[src/rtl/pwm_pkg.sv]
// Shared types and helpers for the PWM duty monitor: FSM state encoding and period arithmetic.
package pwm_pkg;

    typedef enum logic [1:0] {
        IDLE,
        ALIGN,
        MEASURE,
        DONE
    } monitor_state_t;

    function automatic int unsigned pwm_period(input int unsigned res);
        return 32'd1 << res;
    endfunction

endpackage

[src/rtl/sample_fifo.sv]
// First-word-fall-through FIFO; head entry is presented on pop_data whenever not empty.
module sample_fifo #(
    parameter int WIDTH = 8,
    parameter int DEPTH = 4
) (
    input  logic             clk,
    input  logic             rst,
    input  logic             push,
    input  logic [WIDTH-1:0] push_data,
    input  logic             pop,
    output logic [WIDTH-1:0] pop_data,
    output logic             full,
    output logic             empty
);
    localparam int AW = $clog2(DEPTH);

    logic [WIDTH-1:0] mem [DEPTH];
    logic [AW-1:0]    wr_ptr;
    logic [AW-1:0]    rd_ptr;
    logic [AW:0]      count;
    logic             wr_en;
    logic             rd_en;

    // A full FIFO still accepts a push when the head leaves in the same cycle.
    assign wr_en = push && (!full || pop);
    assign rd_en = pop && !empty;
    assign full  = (count == (AW+1)'(DEPTH));
    assign empty = (count == '0);

    // NOTE: storage has no reset; occupancy is tracked by count, and the head is masked while empty.
    always_ff @(posedge clk) begin
        if (wr_en) begin
            mem[wr_ptr] <= push_data;
        end
    end

    // NOTE: sequential state uses non-blocking assignments so every register samples pre-edge values.
    always_ff @(posedge clk) begin
        if (rst) begin
            wr_ptr <= '0;
            rd_ptr <= '0;
            count  <= '0;
        end else begin
            if (wr_en) wr_ptr <= wr_ptr + AW'(1);
            if (rd_en) rd_ptr <= rd_ptr + AW'(1);
            case ({wr_en, rd_en})
                2'b10:   count <= count + (AW+1)'(1);
                2'b01:   count <= count - (AW+1)'(1);
                default: count <= count;
            endcase
        end
    end

    assign pop_data = empty ? '0 : mem[rd_ptr];

endmodule

[src/rtl/pwm_duty_monitor.sv]
// Measures PWM high-time per period over a triggered burst and streams samples through a FIFO.
// Optional monotonic-shape checker enabled by defining PWM_DUTY_SHAPE_CHECK_EN.
module pwm_duty_monitor
    import pwm_pkg::*;
#(
    parameter int PWM_RESOLUTION = 16,
    parameter int D              = 8,
    parameter int ALIGN_DELAY    = 2,
    parameter int FIFO_DEPTH     = 4
) (
    input  logic                      clk,
    input  logic                      rst,
    input  logic                      trigger_in,
    input  logic [D-1:0]              duration_in,
    input  logic                      waveform_in,
    output logic [PWM_RESOLUTION:0]   sample_data,
    output logic [D-1:0]              sample_index,
    output logic                      sample_last,
    output logic                      sample_valid,
    input  logic                      sample_ready,
    output logic                      busy,
    output logic                      done,
    output logic                      overflow,
    output logic                      shape_err
);
    localparam int unsigned PERIOD = pwm_period(PWM_RESOLUTION);
    localparam int CW = PWM_RESOLUTION + 1;
    localparam int AW = (ALIGN_DELAY > 1) ? $clog2(ALIGN_DELAY) : 1;
    localparam logic [PWM_RESOLUTION-1:0] PHASE_LAST = PWM_RESOLUTION'(PERIOD - 1);
    localparam logic [AW-1:0] ALIGN_LAST = AW'((ALIGN_DELAY > 0) ? ALIGN_DELAY - 1 : 0);

    typedef struct packed {
        logic [CW-1:0] data;
        logic [D-1:0]  index;
        logic          last;
    } sample_t;

    monitor_state_t            state, state_n;
    logic                      trig_q;
    logic [D-1:0]              dur;
    logic [D-1:0]              idx;
    logic [PWM_RESOLUTION-1:0] phase;
    logic [CW-1:0]             hi_cnt;
    logic [CW-1:0]             hi_now;
    logic [AW-1:0]             align_cnt;
    logic                      overflow_q;
    logic                      rise;
    logic                      accept;
    logic                      push;
    logic                      pop;
    logic                      drop;
    logic                      fifo_full;
    logic                      fifo_empty;
    sample_t                   push_sample;
    sample_t                   head;

    assign rise   = trigger_in && !trig_q;
    assign hi_now = hi_cnt + CW'(waveform_in);

    // NOTE: every always_comb output gets a default first so no path can infer a latch.
    always_comb begin
        state_n = state;
        accept  = 1'b0;
        push    = 1'b0;
        case (state)
            IDLE: begin
                if (rise) begin
                    accept = 1'b1;
                    if (duration_in == '0)    state_n = DONE;
                    else if (ALIGN_DELAY == 0) state_n = MEASURE;
                    else                       state_n = ALIGN;
                end
            end
            ALIGN: begin
                if (align_cnt == ALIGN_LAST) state_n = MEASURE;
            end
            MEASURE: begin
                if (phase == PHASE_LAST) begin
                    push = 1'b1;
                    if (idx == dur - D'(1)) state_n = DONE;
                end
            end
            DONE:    state_n = IDLE;
            default: state_n = IDLE;
        endcase
    end

    always_ff @(posedge clk) begin
        if (rst) state <= IDLE;
        else     state <= state_n;
    end

    always_ff @(posedge clk) begin
        if (rst) begin
            trig_q     <= 1'b0;
            dur        <= '0;
            idx        <= '0;
            phase      <= '0;
            hi_cnt     <= '0;
            align_cnt  <= '0;
            overflow_q <= 1'b0;
        end else begin
            trig_q <= trigger_in;
            if (accept) begin
                dur        <= duration_in;
                idx        <= '0;
                phase      <= '0;
                hi_cnt     <= '0;
                align_cnt  <= '0;
                overflow_q <= 1'b0;
            end else begin
                if (state == ALIGN) align_cnt <= align_cnt + AW'(1);
                if (state == MEASURE) begin
                    phase <= phase + PWM_RESOLUTION'(1);
                    if (push) begin
                        hi_cnt <= '0;
                        idx    <= idx + D'(1);
                    end else begin
                        hi_cnt <= hi_now;
                    end
                end
                if (drop) overflow_q <= 1'b1;
            end
        end
    end

    assign push_sample.data  = hi_now;
    assign push_sample.index = idx;
    assign push_sample.last  = (idx == dur - D'(1));

    assign pop  = !fifo_empty && sample_ready;
    assign drop = push && fifo_full && !pop;

    sample_fifo #(
        .WIDTH ($bits(sample_t)),
        .DEPTH (FIFO_DEPTH)
    ) u_fifo (
        .clk       (clk),
        .rst       (rst),
        .push      (push),
        .push_data (push_sample),
        .pop       (pop),
        .pop_data  (head),
        .full      (fifo_full),
        .empty     (fifo_empty)
    );

    assign sample_data  = head.data;
    assign sample_index = head.index;
    assign sample_last  = head.last;
    assign sample_valid = !fifo_empty;
    assign busy         = (state == ALIGN) || (state == MEASURE);
    assign done         = (state == DONE);
    assign overflow     = overflow_q;

`ifdef PWM_DUTY_SHAPE_CHECK_EN
    // The half is chosen by the earlier sample of each pair, so a peak at idx dur/2 is legal.
    logic [CW-1:0] prev_data;
    logic [D-1:0]  prev_idx;
    logic          violation;
    logic          shape_q;

    always_comb begin
        prev_idx  = idx - D'(1);
        violation = 1'b0;
        if (push && idx != '0) begin
            if (prev_idx < (dur >> 1)) violation = (hi_now < prev_data);
            else                       violation = (hi_now > prev_data);
        end
    end

    always_ff @(posedge clk) begin
        if (rst) begin
            prev_data <= '0;
            shape_q   <= 1'b0;
        end else begin
            if (accept)         shape_q <= 1'b0;
            else if (violation) shape_q <= 1'b1;
            if (push) prev_data <= hi_now;
        end
    end

    assign shape_err = shape_q;
`else
    assign shape_err = 1'b0;
`endif

endmodule

[config.mk]
export PLATFORM = ihp-sg13g2
export DESIGN_NAME = pwm_duty_monitor
export DESIGN_NICKNAME = d
export VERILOG_FILES = /design/src/rtl/pwm_pkg.sv /design/src/rtl/sample_fifo.sv /design/src/rtl/pwm_duty_monitor.sv
export SDC_FILE = /design/constraint.sdc
export NUM_CORES = 1
export LEC_CHECK = 0
export ABC_AREA = 1
export BUFFER_PORTS_ARGS = -buffer_cell sg13g2_buf_4
export CAP_MARGIN = 20
export CORE_MARGIN = 24
export CORE_UTILIZATION = 40
export DETAILED_ROUTE_END_ITERATION = 8
export GPL_TIMING_DRIVEN = 0
export PLACE_DENSITY = 0.64
export SETUP_SLACK_MARGIN = 0.02
export SKIP_CTS_REPAIR_TIMING = 1
export SYNTH_ARGS = -nofsm -noshare
export SYNTH_HDL_FRONTEND = slang
export SYNTH_SLANG_ARGS = --single-unit
[constraint.sdc]
create_clock -name clk -period 2 [get_ports clk]
set_input_delay 0.1 -clock clk [delete_from_list [all_inputs] [get_ports clk]]
set_output_delay 0.1 -clock clk [all_outputs]
set_load 0.05 [all_outputs]
==> results of run 1 <==
[worst paths after layout]
path	startpoint	endpoint	slack (ns)	cells after the start
worst min-delay path	waveform_in	u_fifo.mem[2][9]	0.09	4
worst max register to register	phase[1]	u_fifo.mem[3][3]	0.15	14
worst max-delay path	flop	sample_data[15]	0.14	10
worst min register to register	u_fifo.mem[1][11]	u_fifo.mem[1][11]	0.28	2
[routing by layer]
metal   vias to the layer above  GRT usage (%)
Metal1                     3780              -
Metal2                     3059          15.77
Metal3                      130          11.54
Metal4                        4         0.1428
Metal5                        -              0
[worst max-delay path: stages, from the launching register on]
cell and delay [ns]:
dfrbpq_1 0.17, buf_1 0.08, buf_2 0.14, inv_2 0.08, buf_1 0.12, buf_4 0.12
buf_1 0.13, buf_8 0.12, o21ai_1 0.18, a21oi_2 0.13, buf_4 0.13
[report_power, final]
| part | internal, W | switching (W) |
|---|---|---|
| Clock | 0.00238 | 0.00109 |
| Sequential | 0.00464 | 0.0000476 |
| Combinational | 0.000566 | 0.00114 |
[cell usage in the layout (no fill, tap or decap), types with 46 or more instances in the layout]
cell / netlist / routed
a21oi_1: 79 / 77
buf_1: 39 / 78
buf_4: 0 / 46
dfrbpq_1: 167 / 167
inv_1: 101 / 106
nand2_1: 138 / 138
nand2b_1: 62 / 62
nor2_1: 71 / 66
o21ai_1: 141 / 141
tiehi: 1 / 167
[sequential cells by signal, summed over array words and instances, names as in the netlist, named ones only]
signal         flops
u_fifo.mem       104
hi_cnt            17
phase             16
dur                8
idx                8
u_fifo.count       3
state              2
u_fifo.rd_ptr      2
u_fifo.wr_ptr      2
align_cnt          1
overflow           1
trig_q             1
[cells by family after synthesis]
kind of cell / synth area share (%)
AOI/OAI and AO/OA: 14.68
xor gates and xnor gates: 1.481
other: 0.09874
DFF: 55.66
buffers and inverters: 6.554
and+or+nand+nor: 21.53
[layout make-up]
cell class              instances  area (um^2)
flip-flops and latches        167         8181
fillers                      2121        17340
clock inverters                 7        38.10
clock buffers                  49         1504
multi-input cells             633         5585
inverters                     104        575.2
tie cells                     168         1219
repair buffers                118         1357
plain buffers                  51        393.7
[through the flow]
stage / cells / setup slack, ns / util [%]
6_report: 1297 / 0.1398 / 52.09
2_1_floorplan: 1123 / 0.3971 / -
5_1_grt: 1297 / 0.01219 / 52.09
3_5_place_dp: 1214 / -0.3113 / 46.61
4_1_cts: 1270 / -0.3516 / 50.87
3_3_place_gp: 1165 / -0.05195 / 45.62
==> metrics.txt, run 1 <==
CTS Buf Count 49; CP Data Arrival Time 1.76 ns; Worst Path Required 1.90 ns; Design Area, Final 18850 um^2; Leakage 1183 nW; final WL 29390 um; row cnt 50; I/O Pins 44; final total power 0.009865 W; RSZ-0062 raised after global routing no; Buffers on Ports 42; Synth area leaders dfrbpq_1 (56%), o21ai_1 (8.7%), nand2_1 (6.8%); max-fanout violation count 1; outcome complete, but fails checks; routed via count 6973; Synth Area per Inst 15.36 um^2; Root Driver buf_8; number of global-route vias before repair 7213; Worst-Skew Late Latency 0.37 ns; Commonest cells post-synth dfrbpq_1 (167), o21ai_1 (141), nand2_1 (138), inv_1 (101), a21oi_1 (79); iteration count of the initial detailed-routing pass 4; grt ovf 0; Die H 239.7 um; WL/cell 22.66 um; first-iteration detailed-routing DRC count 276; cell with the most instances after synthesis dfrbpq_1; Hold Vio Cnt, Final 0; final setup fails 0; placed cell areas 16870 um^2; n_taps 0; clock buffer depth 3; Slew Limit Fails 0; DR DRC count 0; Clock transition at path regs 0.03 ns; H-tree depth 5; startpoint types flop; Layout Nets 1305; share of layout cells above drive strength 1 11.80%; Power Density 523.3 nW/um^2; #FFs+latches synth 167; antenna viol nets, final 0; Initial Utilization 40.61%; TritonCTS clock tree built; Synth-to-Final Area Change 28.25%; largest net degree at the start of global routing 17; Metal3 WL 13260 um; DP HPWL 22410 um; Core Area 36200 um^2; Slew Limit Headroom 78.89%; post-synth top area share 55.66%; Main synth FF type dfrbpq_1; Total Routing Usage GR 6.759%; critical path class reg -> out; clock skew 0.009211 ns; hold crit path type in -> reg; Yosys cell types 28; Gate Count Post-Synth 957; violated checks max-fanout violations; wl on Metal2 15300 um; fmax 537.6 MHz; count of clock tree sinks 167; RePlAce Congestion 0.4787; top sig layer Metal5; final critical-path share of the clock period 93.01%; n_diodes 0; measured slew at the worst slew-check pin 0.5294 ns; post-route minimum period 1.860 ns; Die ar. 57460 um^2; max cap viols 0; Hold WS 0.09268 ns; initial antenna violation count 0; area leader, netlist dfrbpq_1; WL Metal4 792 um; CP endpoint kind output port; Die X 239.7 um; setup tns final 0 ns; register area share after synthesis 55.66%; synthesized area 14700 um^2; peak supply drop 19440 uV; DR vias/cell 5.376; first-pass GRT wire length 45580 um; CP max FO 8; Syn. warnings 1
Note: power is estimated with default switching activity, not from simulation.
==> inputs of run 2 (changes only) <==
Settings changed: PLACE_DENSITY 0.64 to 0.66, SETUP_SLACK_MARGIN 0.02 to 0.2.
Clock period 2 ns to 1.6 ns, I/O delays scaled along.
==> run 2 against run 1 <==
  * The flow finishes with violations (max-fanout violations, negative setup slack)
  * Highest routed layer unchanged
  * Global-route usage is 0.15 points higher
  * Critical endpoint is now u_fifo.mem[1][24]
  * Final cell count is 7.2% higher
  * Via count grew 13%
==> metrics.txt, run 2 (synthesis gave the netlist of run 1 again) <==
outcome complete, but fails checks; violated checks max-fanout violations, negative setup slack; H-tree depth 5 (unchanged); final WL 36860 um (+25%); wl on Metal2 20160 um (+32%); Die ar. 57460 um^2 (unchanged); grt ovf 0 (unchanged); Die X 239.7 um (unchanged); Hold WS 0.1037 ns (+0.01106 ns); switching share of power 23.90% (+0.79 points); CTS Buf Count 49 (unchanged); initial antenna violation count 0 (unchanged); post-placement setup slack -0.5913 ns (-0.2800 ns); Total Routing Usage GR 6.907% (+0.15 points); number of global-route vias before repair 7163 (-0.69%); final non-filler cell total 1390 (+7.2%); TritonCTS clock tree built; WL Metal4 2044 um (+160%); first-pass GRT wire length 46500 um (+2.0%); Metal3 WL 14620 um (+10%); Root Driver buf_8; count of clock tree sinks 167 (unchanged); DP HPWL 22930 um (+2.3%); Max stage delay cell, worst path dfrbpq_2; critical path class reg -> reg; dpl cells 1214 (unchanged); Slew Limit Fails 0 (unchanged); max reg flops 104 (unchanged); Largest regs u_fifo.mem x104, hi_cnt x17, phase x16; worst setup margin -0.2548 ns (-0.3946 ns); commonest non-fill, non-tap cell in the layout tiehi; RSZ-0062 raised after global routing yes; Synth-to-Final Area Change 54.81%; iteration count of the initial detailed-routing pass 5 (+1); Layout Nets 1397 (+7.0%); Design Area, Final 22760 um^2 (+21%); Worst-Skew Late Latency 0.38 ns (about the same); Cell Int Power 0.01059 W (+40%); combinational share of power 26.1% (+8.8 points); Initial Utilization 40.61% (unchanged); routed via count 7898 (+13%); final critical-path share of the clock period 115.9%; largest net degree at the start of global routing 17 (unchanged); placed cell areas 16960 um^2 (+0.53%); Core Area 36200 um^2 (unchanged); DR vias/cell 5.682 (+5.7%); n_taps 0 (unchanged); most frequent cells in the layout tiehi (167), dfrbpq_1 (159), o21ai_1 (141); share of layout cells above drive strength 1 27.34% (+16 points); row cnt 50 (unchanged); Power Density 611.6 nW/um^2 (+17%); post-route minimum period 1.855 ns; crit-path most repeated cell nor3_2; final setup fails 101 (+101); Die H 239.7 um (unchanged); peak supply drop 8104 uV (-58%); antenna viol nets, final 0 (unchanged); DR DRC count 0 (unchanged); I/O Pins 44 (unchanged); startpoint types flop; clock skew 0.01526 ns (+0.006051 ns); max incr delay on CP 0.19 ns (about the same); hold crit path type in -> reg; Hold Vio Cnt, Final 0 (unchanged); Slew Limit Headroom 88.48% (+9.6 points); sw power 0.003327 W (+46%); max-fanout violation count 1 (unchanged); final total power 0.01392 W (+41%); CP max FO 4 (-4); Leakage 1062 nW (-10%); Clk pwr share 31.8% (-3.4 points); max cap viols 0 (unchanged); WL/cell 26.52 um (+17%); n_diodes 0 (unchanged); Worst Path Required 1.83 ns (-0.07 ns); RePlAce Congestion 0.4776 (-0.23%); CP top delay family simple AND/OR/NAND/NOR gates; fmax 539.1 MHz; Crit path buffers/inverters 3 (-5); CP endpoint kind flop; crit-path cells nand3_1 > nor3_2 > nand4_1 > buf_2 > nor3_2 > nand4_1 > buf_4 > nor3_2 > buf_1 > nand2_2 > nand2b_1 > nand2_2 > o21ai_1; Sequential Power Share 42.2% (-5.3 points); clock buffer depth 3 (unchanged); measured slew at the worst slew-check pin 0.2888 ns (-0.2406 ns); first-iteration detailed-routing DRC count 457 (+66%); Clock transition at path regs 0.03 ns (about the same); Buffers on Ports 42 (unchanged); most flop-heavy register u_fifo.mem; CP Data Arrival Time 2.09 ns (+0.33 ns)
## run 2: cell types whose count changed in the layout (fill, tap and decap cells not counted), sizes merged
cell | before | now
buf | 207 | 300
## run 2: area by class of cell
| type | count | area, um^2 |
|---|---|---|
| buffer | 51 | 1163 |
| clock buffer | 50 | 1511 |
| clock inverter | 7 | 38.10 |
| fill | 1712 | 13440 |
| inverter | 104 | 638.7 |
| multi-input combinational | 633 | 6154 |
| sequential | 167 | 8196 |
| tie | 168 | 1219 |
| timing repair buffer | 210 | 3837 |
## run 2: tightest hold or removal path, stage by stage
cell and delay [ns]:
buf_4 0.06, xor2_1 0.16, nand2_2 0.06, o21ai_1 0.07
## run 2: stage by stage
stage | setup TNS [ns] | utilization (%)
final | -10.20 | 62.87
after global routing | -28.61 | 62.87
after CTS | -49.19 | 51.13
after detailed placement | -40.19 | 46.85
after global placement | -22.48 | 45.87
after floorplan | 0 | -
## run 2: power by group through the flow
stage	combinational [W]	clock, W	sequential, W
2_1_floorplan	0.00125	0	0.00588
3_3_place_gp	0.00194	0	0.00590
3_5_place_dp	0.00206	0	0.00590
4_1_cts	0.00207	0.00441	0.00586
5_1_grt	0.00383	0.00464	0.00588
6_report	0.00363	0.00442	0.00587
## run 2: routing by layer
layer / global-route usage [%] / share of wire (%) / up-vias
Metal5: 0 / 0.079 / -
Metal2: 16.54 / 55 / 3652
Metal4: 0.1127 / 5.5 / 5
Metal1: - / - / 3979
Metal3: 11.49 / 40 / 262
## run 2: final timing paths
path              slack, ns  depth (start not counted)         startpoint                 to
hold / removal         0.10                          4        waveform_in   u_fifo.mem[2][9]
setup reg to reg      -0.25                         13          hi_cnt[0]  u_fifo.mem[1][24]
setup / recovery      -0.25                         13          hi_cnt[0]  u_fifo.mem[1][24]
hold reg to reg        0.29                          2  u_fifo.mem[1][13]  u_fifo.mem[1][13]
==> inputs of run 3 (changes only) <==
Settings changed: CORE_UTILIZATION 40 to 39, PLACE_DENSITY 0.66 to 0.65, SKIP_CTS_REPAIR_TIMING 1 to default.
==> run 3 against run 2 <==
  * The run still ends with max-fanout violations, negative setup slack unresolved
  * Critical endpoint is now phase[3]
  * Sequential power hardly changed
  * Register-to-register slack gained 0.03 ns
  * Final cell count increased by 5.1%
  * Worst hold slack got worse by 0.031 ns
  * Via count rose by 3.9%
  * Total power down 0.13%
==> metrics.txt, run 3 (synthesis gave the netlist of run 1 again) <==
outcome complete, but fails checks; violated checks max-fanout violations, negative setup slack; largest net degree at the start of global routing 17 (unchanged); Hold WS 0.07260 ns (-0.03115 ns); antenna viol nets, final 0 (unchanged); routed via count 8207 (+3.9%); commonest non-fill, non-tap cell in the layout tiehi; Clock transition at path regs 0.03 ns (about the same); grt ovf 0 (unchanged); DR vias/cell 5.617 (-1.1%); hold crit path type in -> reg; n_taps 0 (unchanged); placed cell areas 16960 um^2 (unchanged); RSZ-0062 raised after global routing yes; critical path class reg -> reg; number of global-route vias before repair 7837 (+9.4%); count of clock tree sinks 167 (unchanged); share of layout cells above drive strength 1 29.98% (+2.6 points); Initial Utilization 40.11% (-0.50 points); most flop-heavy register u_fifo.mem; initial antenna violation count 0 (unchanged); n_diodes 0 (unchanged); Slew Limit Fails 0 (unchanged); post-route minimum period 1.829 ns (-0.02586 ns); TritonCTS clock tree built; sw power 0.003371 W (+1.3%); final critical-path share of the clock period 114.3% (-1.6 points); WL/cell 27.14 um (+2.3%); Die ar. 58630 um^2 (+2.0%); H-tree depth 5 (unchanged); final WL 39650 um (+7.6%); Worst-Skew Late Latency 0.38 ns (about the same); worst setup margin -0.2290 ns (+0.02586 ns); max reg flops 104 (unchanged); CP Data Arrival Time 2.07 ns (-0.02 ns); Worst Path Required 1.84 ns (about the same); Layout Nets 1468 (+5.1%); CP endpoint kind flop; multi-input combinational cell area 6231 um^2 (+1.2%); DP HPWL 23020 um (+0.36%); Total Routing Usage GR 8.070% (+1.2 points); I/O Pins 44 (unchanged); Buffers on Ports 42 (unchanged); peak supply drop 10240 uV (+26%); Design Area, Final 23650 um^2 (+3.9%); Clk pwr share 32.0% (+0.2 points); max cap viols 0 (unchanged); final setup fails 113 (+12%); clock buffer depth 3 (unchanged); Cell Int Power 0.01053 W (-0.59%); row cnt 50 (unchanged); WL Metal4 2830 um (+38%); first-pass GRT wire length 54170 um (+17%); startpoint types flop; Leakage 1052 nW (-0.91%); max-fanout violation count 1 (unchanged); FF+latch area 8197 um^2 (about the same); Power Density 587.7 nW/um^2 (-3.9%); Largest regs u_fifo.mem x104, hi_cnt x17, phase x16; DR DRC count 0 (unchanged); iteration count of the initial detailed-routing pass 4 (-1); Metal3 WL 15300 um (+4.6%); Synth-to-Final Area Change 60.89%; Sequential Power Share 42.3% (about the same); first-iteration detailed-routing DRC count 464 (+1.5%); Slew Limit Headroom 88.53% (about the same); Core Area 36650 um^2 (+1.3%); measured slew at the worst slew-check pin 0.2877 ns (-0.001060 ns); Hold Vio Cnt, Final 0 (unchanged); fmax 546.8 MHz (+1.4%); Root Driver buf_8; CTS Buf Count 49 (unchanged); RePlAce Congestion 0.4777 (about the same); Die H 242.1 um (+1.0%); CP max FO 2 (-2); combinational share of power 25.7% (-0.4 points); Die X 242.1 um (+1.0%); clock skew 0.01679 ns (+0.001528 ns); fill cell count 1683 (-1.7%); most frequent cells in the layout tiehi (167), dfrbpq_1 (158), o21ai_1 (141); switching share of power 24.25% (+0.35 points); wl on Metal2 21490 um (+6.6%)
run 3: cell types whose count changed in the layout (fill, tap and decap cells not counted), sizes merged:
cell,before,now
buf,300,371
run 3: repair_timing:
item                                    in CTS  in global routing
hold buffers                                11                  0
endpoints found under the hold margin       16                  0
endpoints found under the setup margin     176                171
setup buffers                              125                 54
pin swaps                                  104                 84
gates resized for setup                    354                150
run 3: final cells by class:
class	instances	area share, %
plain buffers	51	4.726
inverters	104	2.785
multi-input cells	633	26.34
repair buffers	281	19.78
clock inverters	7	0.1611
tie cells	168	5.155
clock buffers	50	6.391
flip-flops and latches	167	34.66
run 3: routing by layer:
metal	vias to the layer above	GRT usage [%]	part of all wire [%]
Metal1	4115	-	-
Metal2	3754	20.84	54
Metal3	332	11.98	39
Metal4	6	0.4533	7.1
Metal5	-	0	0.066
run 3: power by group through the flow:
| stage | Clock (W) | Combinational (W) | Sequential, W |
|---|---|---|---|
| 2_1_floorplan | 0 | 0.00125 | 0.00588 |
| 3_5_place_dp | 0 | 0.00207 | 0.00590 |
| 4_1_cts | 0.00442 | 0.00309 | 0.00587 |
| 3_3_place_gp | 0 | 0.00195 | 0.00590 |
| 5_1_grt | 0.00467 | 0.00376 | 0.00588 |
| 6_report | 0.00445 | 0.00358 | 0.00587 |
run 3: critical path, cell delays in order, from the launching register on:
cell,delay (ns)
dfrbpq_2,0.19
nand3_1,0.11
buf_1,0.10
buf_1,0.07
buf_1,0.07
buf_1,0.07
buf_1,0.06
buf_1,0.06
buf_1,0.06
buf_1,0.07
buf_1,0.06
buf_1,0.06
buf_1,0.06
buf_1,0.07
buf_1,0.06
buf_1,0.06
buf_1,0.06
buf_1,0.06
buf_1,0.06
buf_2,0.08
nor2_2,0.07
nor2_2,0.05
nor3_2,0.08
run 3: through the flow:
step	instances	utilization [%]	total power (W)	TNS, ns	worst slack (ns)
finish	1461	64.53	0.01390	-8.004	-0.2290
global route	1461	64.53	0.01431	-20.58	-0.3567
CTS	1407	60.21	0.01337	-1.066	-0.07182
detailed placement	1214	46.27	0.007970	-41.55	-0.6189
global placement	1165	45.30	0.007842	-22.45	-0.2869
floorplan	1123	-	0.007133	0	0.01875
run 3: path summary, 6_finish.rpt:
kind / cells after the start / to / slack, ns / startpoint
worst min-delay path: 4 / u_fifo.mem[2][9] / 0.07 / waveform_in
worst min register to register: 2 / u_fifo.mem[0][7] / 0.28 / u_fifo.mem[0][7]
worst max-delay path: 22 / phase[3] / -0.23 / phase[1]
worst max register to register: 22 / phase[3] / -0.23 / phase[1]
